`src/rtl/instr_fetch.sv`:
```
// Instruction fetch unit: one outstanding read to instruction memory, single-entry instruction register.
// Latency: ack in cycle n -> ir_valid in cycle n+1; first request on the 2nd rising edge after reset release.
// Backpressure: ir_valid held until ir_ready; stall blocks new launches only. Optional halt via `HALT_DETECT_EN.
module instr_fetch (
  input  logic        clk,
  input  logic        rst_n,
  output logic        imem_req,
  output logic [7:0]  imem_addr,
  input  logic        imem_ack,
  input  logic [15:0] imem_rdata,
  output logic [15:0] ir_data,
  output logic        ir_valid,
  input  logic        ir_ready,
  input  logic        stall,
  input  logic        jump_en,
  input  logic [7:0]  jump_addr,
  output logic [7:0]  pc
`ifdef HALT_DETECT_EN
  ,
  output logic        halted
`endif
);

  typedef enum logic [1:0] {
    S_IDLE,
    S_FETCH,
    S_HOLD
`ifdef HALT_DETECT_EN
    ,
    S_HALT
`endif
  } state_t;

  state_t state;

  // Goes high on the first edge after reset release; IDLE waits for it so the
  // first request lands on the second edge and any ack in that window is dropped.
  logic run;

  // A redirect wins over everything except a halted core.
  logic jump_take;

`ifdef HALT_DETECT_EN
  assign jump_take = jump_en && (state != S_HALT);
`else
  assign jump_take = jump_en;
`endif

  // Fetch FSM with all outputs registered. In FETCH, imem_req=0 marks the one-cycle
  // gap after a redirect: the request relaunches next edge and any ack seen now is stale.
  always_ff @(posedge clk or negedge rst_n) begin
    if (!rst_n) begin
      state     <= S_IDLE;
      run       <= 1'b0;
      pc        <= 8'h00;
      ir_data   <= 16'h0000;
      ir_valid  <= 1'b0;
      imem_req  <= 1'b0;
      imem_addr <= 8'h00;
`ifdef HALT_DETECT_EN
      halted    <= 1'b0;
`endif
    end else begin
      run <= 1'b1;
      if (jump_take) begin
        pc       <= jump_addr;
        ir_valid <= 1'b0;
        imem_req <= 1'b0;
        state    <= stall ? S_IDLE : S_FETCH;
      end else begin
        case (state)
          S_IDLE: begin
            if (run && !stall) begin
              state     <= S_FETCH;
              imem_req  <= 1'b1;
              imem_addr <= pc;
            end
          end
          S_FETCH: begin
            if (!imem_req) begin
              imem_req  <= 1'b1;
              imem_addr <= pc;
            end else if (imem_ack) begin
              ir_data  <= imem_rdata;
              ir_valid <= 1'b1;
              pc       <= pc + 8'd1;
              imem_req <= 1'b0;
              state    <= S_HOLD;
            end
          end
          S_HOLD: begin
            if (ir_ready) begin
              ir_valid <= 1'b0;
`ifdef HALT_DETECT_EN
              if (ir_data == 16'hFFFF) begin
                state  <= S_HALT;
                halted <= 1'b1;
              end else
`endif
              if (!stall) begin
                state     <= S_FETCH;
                imem_req  <= 1'b1;
                imem_addr <= pc;
              end else begin
                state <= S_IDLE;
              end
            end
          end
`ifdef HALT_DETECT_EN
          S_HALT: begin
            imem_req <= 1'b0;
          end
`endif
          default: begin
            state    <= S_IDLE;
            imem_req <= 1'b0;
          end
        endcase
      end
    end
  end

endmodule

```
`config.mk`:
```
export PLATFORM = ihp-sg13g2
export DESIGN_NAME = instr_fetch
export DESIGN_NICKNAME = d
export VERILOG_FILES = /design/src/rtl/instr_fetch.sv
export SDC_FILE = /design/constraint.sdc
export NUM_CORES = 1
export LEC_CHECK = 0
export ABC_AREA = 0
export ABC_CLOCK_PERIOD_IN_PS = 1700
export BUFFER_PORTS_ARGS = -buffer_cell sg13g2_buf_2
export CORE_MARGIN = 22
export CORE_UTILIZATION = 40
export DETAILED_ROUTE_END_ITERATION = 16
export PLACE_DENSITY = 0.74
export SETUP_SLACK_MARGIN = 0.5
export SLEW_MARGIN = 25
export SYNTH_ARGS = -nofsm -noshare
export SYNTH_HDL_FRONTEND = slang
export SYNTH_SLANG_ARGS = --single-unit
```
`constraint.sdc`:
```
create_clock -name clk -period 1.7 [get_ports clk]
set_input_delay 0.255 -clock clk [delete_from_list [all_inputs] [get_ports clk]]
set_output_delay 0.255 -clock clk [all_outputs]
set_load 0.01 [all_outputs]
```
==> impl_metrics.ini, run 1 <==
[clocking]
cts-root-buf = buf_4
cts.reportedPaths.clkPinSlew_ns = 0.04
clock_latency_ns = 0.22
cts_tree = done
numCtsBuffers = 9
clk_path_buf_depth = 2
cts_sinks = 37
htreeDepth = 3

[flow_run]
cap_violations = 0

[power]
swShare_pct = 19.5
power.total_uw = 2430
leakage_uw = 0.232
p_clk_share_pct = 16.0
p_comb_share_pct = 19.0
p_switching_uw = 473
p_int_uw = 1960
ir_drop_mv = 2.35
p_per_area_mw_per_mm2 = 650
power_frac_seq_pct = 65.0

[worst_setup_path]
rrSetupSlack_ns = 0.57
critPathCaptureType = flop
worstReg2RegStart = state[1]
critPathMaxFanout = 8
startpoint = state[1]
worst_ep_arrival_time_ns = 1.24
worstSetupPathType = reg -> reg
start_kind = flop
critPathRequiredTime_ns = 1.81

[global_routing]
antenna_found_initial = 0
grt_first_pass_wirelength_um = 8750
grt_max_degree = 9
grt_overflow_total = 0
track_usage_pct = 4.95
first_global_vias = 1276

[place]
hpwl_um = 4670
port_buffers = 63
placed_area_mm2 = 0.00356
dp_cells = 199
gp_congestion = 0.542

[timing]
drv_fanout = 0
rsz0062_at_grt = false
hold_viol_final = 0
slew_viol_final = 0
setup_tns_ns = 0
fin_skew_ns = 0.00618
timing.final.crit_share_pct = 66.7
hold_ws_ns = 0.184
fmax_mhz = 882
relSlewSlack_pct = 91.1
worst_slew_pin_slew_ns = 0.223
setup_viol = 0
period_minus_slack_ns = 1.13

[logic_synthesis]
yosysMostFrequentCell = dfrbpq_1
synth_cell_types = 24
synth-simple-area-share_pct = 9.80
ys_ff_latch = 37
ys.flop_type = dfrbpq_1
syn_area_per_cell_um2 = 22.8
synth_comb_area_leader = multiplexers
ys_seq_area_share_pct = 61.6
synthCells = 129
synth_xor_area_share_pct = 3.45
synth_top_area_share_pct = 61.6
yosys-top-cells-count = dfrbpq_1 (37), mux2_1 (28), nand2_1 (7)
synth-compound-area-share_pct = 4.68
netlist_top_cells_area = dfrbpq_1 (62%), mux2_1 (17%), xnor2_1 (2.5%), o21ai_1 (1.8%), nand2_1 (1.7%)
syn_nets = 159
synth.largest_area_cell = dfrbpq_1
muxShareOfSynthArea_pct = 17.3
syn_area_mm2 = 0.00294
ys_warn_count = 1

[die]
taps = 0
core_mm2 = 0.00711
fp-row-count = 22
dieArea_mm2 = 0.0168
die_h_um = 130
top_level_ports = 64
die_w_um = 130
initial_core_util_pct = 41.4

[layout]
antennaDiodeCount = 0
stdcell_count = 215
drive_gt1_share_pct = 36.3
design_area_mm2 = 0.00374
final_nets = 244
area.growth.synth_to_final_pct = 27.1

[outcome]
status = completed

[worst_hold_path]
hp-class = in -> reg
hp-start = stall

[detailed_routing]
vias_per_cell = 5.34
drt-pass1-iter-count = 4
drc = 0
drt_iter0_markers = 44
wl_per_cell_um = 26.7
wl_um = 5750
ant_nets = 0
vias = 1148
-- final cells by class --
cell class	instances	area, µm²
Multi-Input combinational cell	81	1040
Clock buffer	9	131
Inverter	5	27.2
Clock inverter	3	16.3
Fill cell	402	3360
Sequential cell	37	1810
Tie cell	1	7.26
Timing Repair Buffer	79	708
-- per-layer routing --
| metal | track usage (%) | up-vias | routed length [µm] |
|---|---|---|---|
| Metal4 | 0 | 0 | 49 |
| Metal3 | 8.60 | 5 | 2770 |
| Metal5 | 0 | - | 0 |
| Metal2 | 11.5 | 490 | 2930 |
| Metal1 | - | 653 | - |
-- final timing paths --
check                               end  cells after the start
max in group asynchronous  imem_addr[7]                      2
min                            state[0]                      2
min in group asynchronous    ir_data[6]                      1
min reg2reg                 ir_data[13]                      1
max reg2reg                       pc[7]                      5
max                               pc[7]                      5
-- sequential cells by signal, summed over array words and instances, names as in the netlist --
name       cells
imem_addr      8
state          2
pc             8
imem_req       1
ir_valid       1
run            1
ir_data       16
-- cell usage in the layout, fill, tap and decap left out, drive strengths merged, types with 5 or more instances in the layout --
cell type	instances
a21oi	6
buf	88
dfrbpq	37
inv	8
mux2	28
nand2	7
nor2	6
o21ai	6
xnor2	5
-- metrics by stage --
stage                     utilization, %  worst slack, ns
final                               52.7            0.567
after floorplan                        -            0.643
after global routing                52.7            0.517
after global placement              50.1            0.424
after CTS                           52.6            0.546
after detailed placement            50.1            0.398
-- cells by family after synthesis --
logic type | Yosys count
other | 1
muxes | 28
buffers and inverters | 10
and+or+nand+nor | 32
xor gates and xnor gates | 7
DFF | 37
AOI/OAI and AO/OA | 14
-- worst max-delay path, cell delays in order (launching register included) --
cell      delay (ns)
dfrbpq_1        0.23
nand2b_1        0.13
buf_1           0.16
nor4_1          0.20
mux2_1          0.20
a21o_1          0.10
-- power by group through the flow --
stage                     sequential [µW]  combinational [µW]  clock, µW
final                                1580                 463        388
after global routing                 1600                 509        440
after CTS                            1590                 477        404
after detailed placement             1600                 474          0
after global placement               1600                 466          0
after floorplan                      1630                 174          0
-- repair_timing --
| item | CTS | global route |
|---|---|---|
| hold buffers | 0 | 0 |
| cloned | 0 | 0 |
| pin swaps | 1 | 0 |
| endpoints found under the hold margin | 0 | 0 |
| endpoints found under the setup margin | 10 | 3 |
| setup buffers | 4 | 0 |
| gates resized for setup | 0 | 1 |
(Power assumes the default switching activity.)
==> inputs of run 2 (changes only) <==
- ABC_CLOCK_PERIOD_IN_PS: 1700 -> 1000
- PLACE_DENSITY: 0.74 -> 0.77
- clock period: 1.7 -> 1 ns (I/O delays scaled with it)
==> impl_metrics.ini, run 2 (synthesis gave the netlist of run 1 again) <==
[outcome]
status = complete, but fails checks
violations = negative setup slack

[timing]
hold_viol_final = 0
setup_tns_ns = -0.0114
relSlewSlack_pct = 91.2
setup_viol = 1
drv_fanout = 0
timing.final.crit_share_pct = 101
rsz0062_at_grt = true
worst_slew_pin_slew_ns = 0.221
fmax_mhz = 989
slew_viol_final = 0
period_minus_slack_ns = 1.01
fin_skew_ns = 0.00326
setup_ws_ns = -0.0114

[layout]
largest_register = ir_data
drive_gt1_share_pct = 45.2
largest_reg_flops = 16
reg.largest.list = ir_data x16, imem_addr x8, pc x8
area.growth.synth_to_final_pct = 59.4
mostFrequentLayoutCell = buf_2
design_area_mm2 = 0.00469
fin_util_pct = 66.0
final_cell_mix = buf_2 (65), buf_1 (56), mux2_1 (28)
fillers = 344
antennaDiodeCount = 0
final_nets = 304
stdcell_count = 279

[flow_run]
cap_violations = 0

[clocking]
clk_path_buf_depth = 2
cts_sinks = 37
numCtsBuffers = 9
cts.reportedPaths.clkPinSlew_ns = 0.04
htreeDepth = 3
cts-root-buf = buf_4
cts_tree = done
clock_latency_ns = 0.22

[detailed_routing]
highest_layer = Metal4
wl_um = 7230
drt_iter0_markers = 51
vias = 1395
ant_nets = 0
vias_per_cell = 5.00
dr_wl_metal3_um = 2860
drc = 0
wl_metal2_um = 4280
drt-pass1-iter-count = 4
wl_per_cell_um = 25.9
dr_wl_metal4_um = 85

[global_routing]
grt_overflow_total = 0
track_usage_pct = 5.68
grt_max_degree = 9
antenna_found_initial = 0
first_global_vias = 1493
grt_first_pass_wirelength_um = 10500

[place]
gp_congestion = 0.531
dp_cells = 216
port_buffers = 63
placed_area_mm2 = 0.00373
hpwl_um = 4850

[worst_setup_path]
critPathBufInv = 0
critPathCaptureType = flop
crit_chain = nand4_1 > nor4_2 > mux2_1 > a21o_1
critPathMaxFanout = 2
worst_ep_arrival_time_ns = 1.11
critPathRequiredTime_ns = 1.10
cp_top_family = simple AND/OR/NAND/NOR gates
critPathMaxStageDelay_ns = 0.21
start_kind = flop
cpMaxStageDelayCell = dfrbpq_2
worstSetupPathType = reg -> reg
rrSetupSlack_ns = -0.01

[die]
taps = 0
dieArea_mm2 = 0.0168
die_h_um = 130
fp-row-count = 22
die_w_um = 130
initial_core_util_pct = 41.4
top_level_ports = 64
core_mm2 = 0.00711

[power]
ir_drop_mv = 6.75
p_per_area_mw_per_mm2 = 999
leakage_uw = 0.193

[worst_hold_path]
hp-class = in -> reg
-- run 2: cell types whose count changed in the layout (fill, tap and decap cells not counted), sizes merged --
cell  delta
buf     +64
-- run 2: metrics by stage --
step / power [µW] / setup WS [ns] / hold WS, ns
after global placement: 3540 / 0.0177 / 0.308
after detailed placement: 3560 / -0.0224 / 0.310
after floorplan: 3080 / -0.0165 / 0.231
final: 4690 / -0.0114 / 0.0869
after CTS: 4590 / 0.0404 / 0.0737
after global routing: 4910 / -0.0499 / 0.0735
-- run 2: cell type report --
cell class / instances / area, µm² / area share, %
Tie cell: 1 / 7.26 / 0.155
Timing Repair Buffer: 139 / 1510 / 32.2
Clock buffer: 13 / 160 / 3.40
Sequential cell: 37 / 1840 / 39.2
Inverter: 5 / 29.0 / 0.619
Clock inverter: 3 / 16.3 / 0.348
Multi-Input combinational cell: 81 / 1130 / 24.1
-- run 2: final timing paths --
kind | start | endpoint | cells past startpoint
setup / recovery | pc[6] | pc[7] | 4
hold / removal | stall | state[0] | 2
setup reg to reg | pc[6] | pc[7] | 4
hold reg to reg | ir_data[15] | ir_data[15] | 1
max in group asynchronous | rst_n | imem_addr[0] | 2
min in group asynchronous | rst_n | pc[5] | 1
-- run 2: worst register-to-register path: stages (launching register included) --
cell and delay [ns]:
dfrbpq_2 0.21, nand4_1 0.17, nor4_2 0.20, mux2_1 0.20
a21o_1 0.11
-- run 2: metal layers --
layer | GRT usage [%] | vias up
Metal2 | 15.1 | 600
Metal1 | - | 778
Metal5 | 0 | -
Metal3 | 8.50 | 17
Metal4 | 0 | 0
-- run 2: report_power, final --
part / switching (µW) / internal [µW]
clock network: 360 / 384
logic: 479 / 768
registers: 138 / 2560
total: 977 / 3710
-- run 2: timing repair --
item	4_1_cts	5_1_grt
hold buffers	0	0
pin swaps	12	11
endpoints found under the setup margin	70	70
setup buffers	34	13
resized for setup	43	16
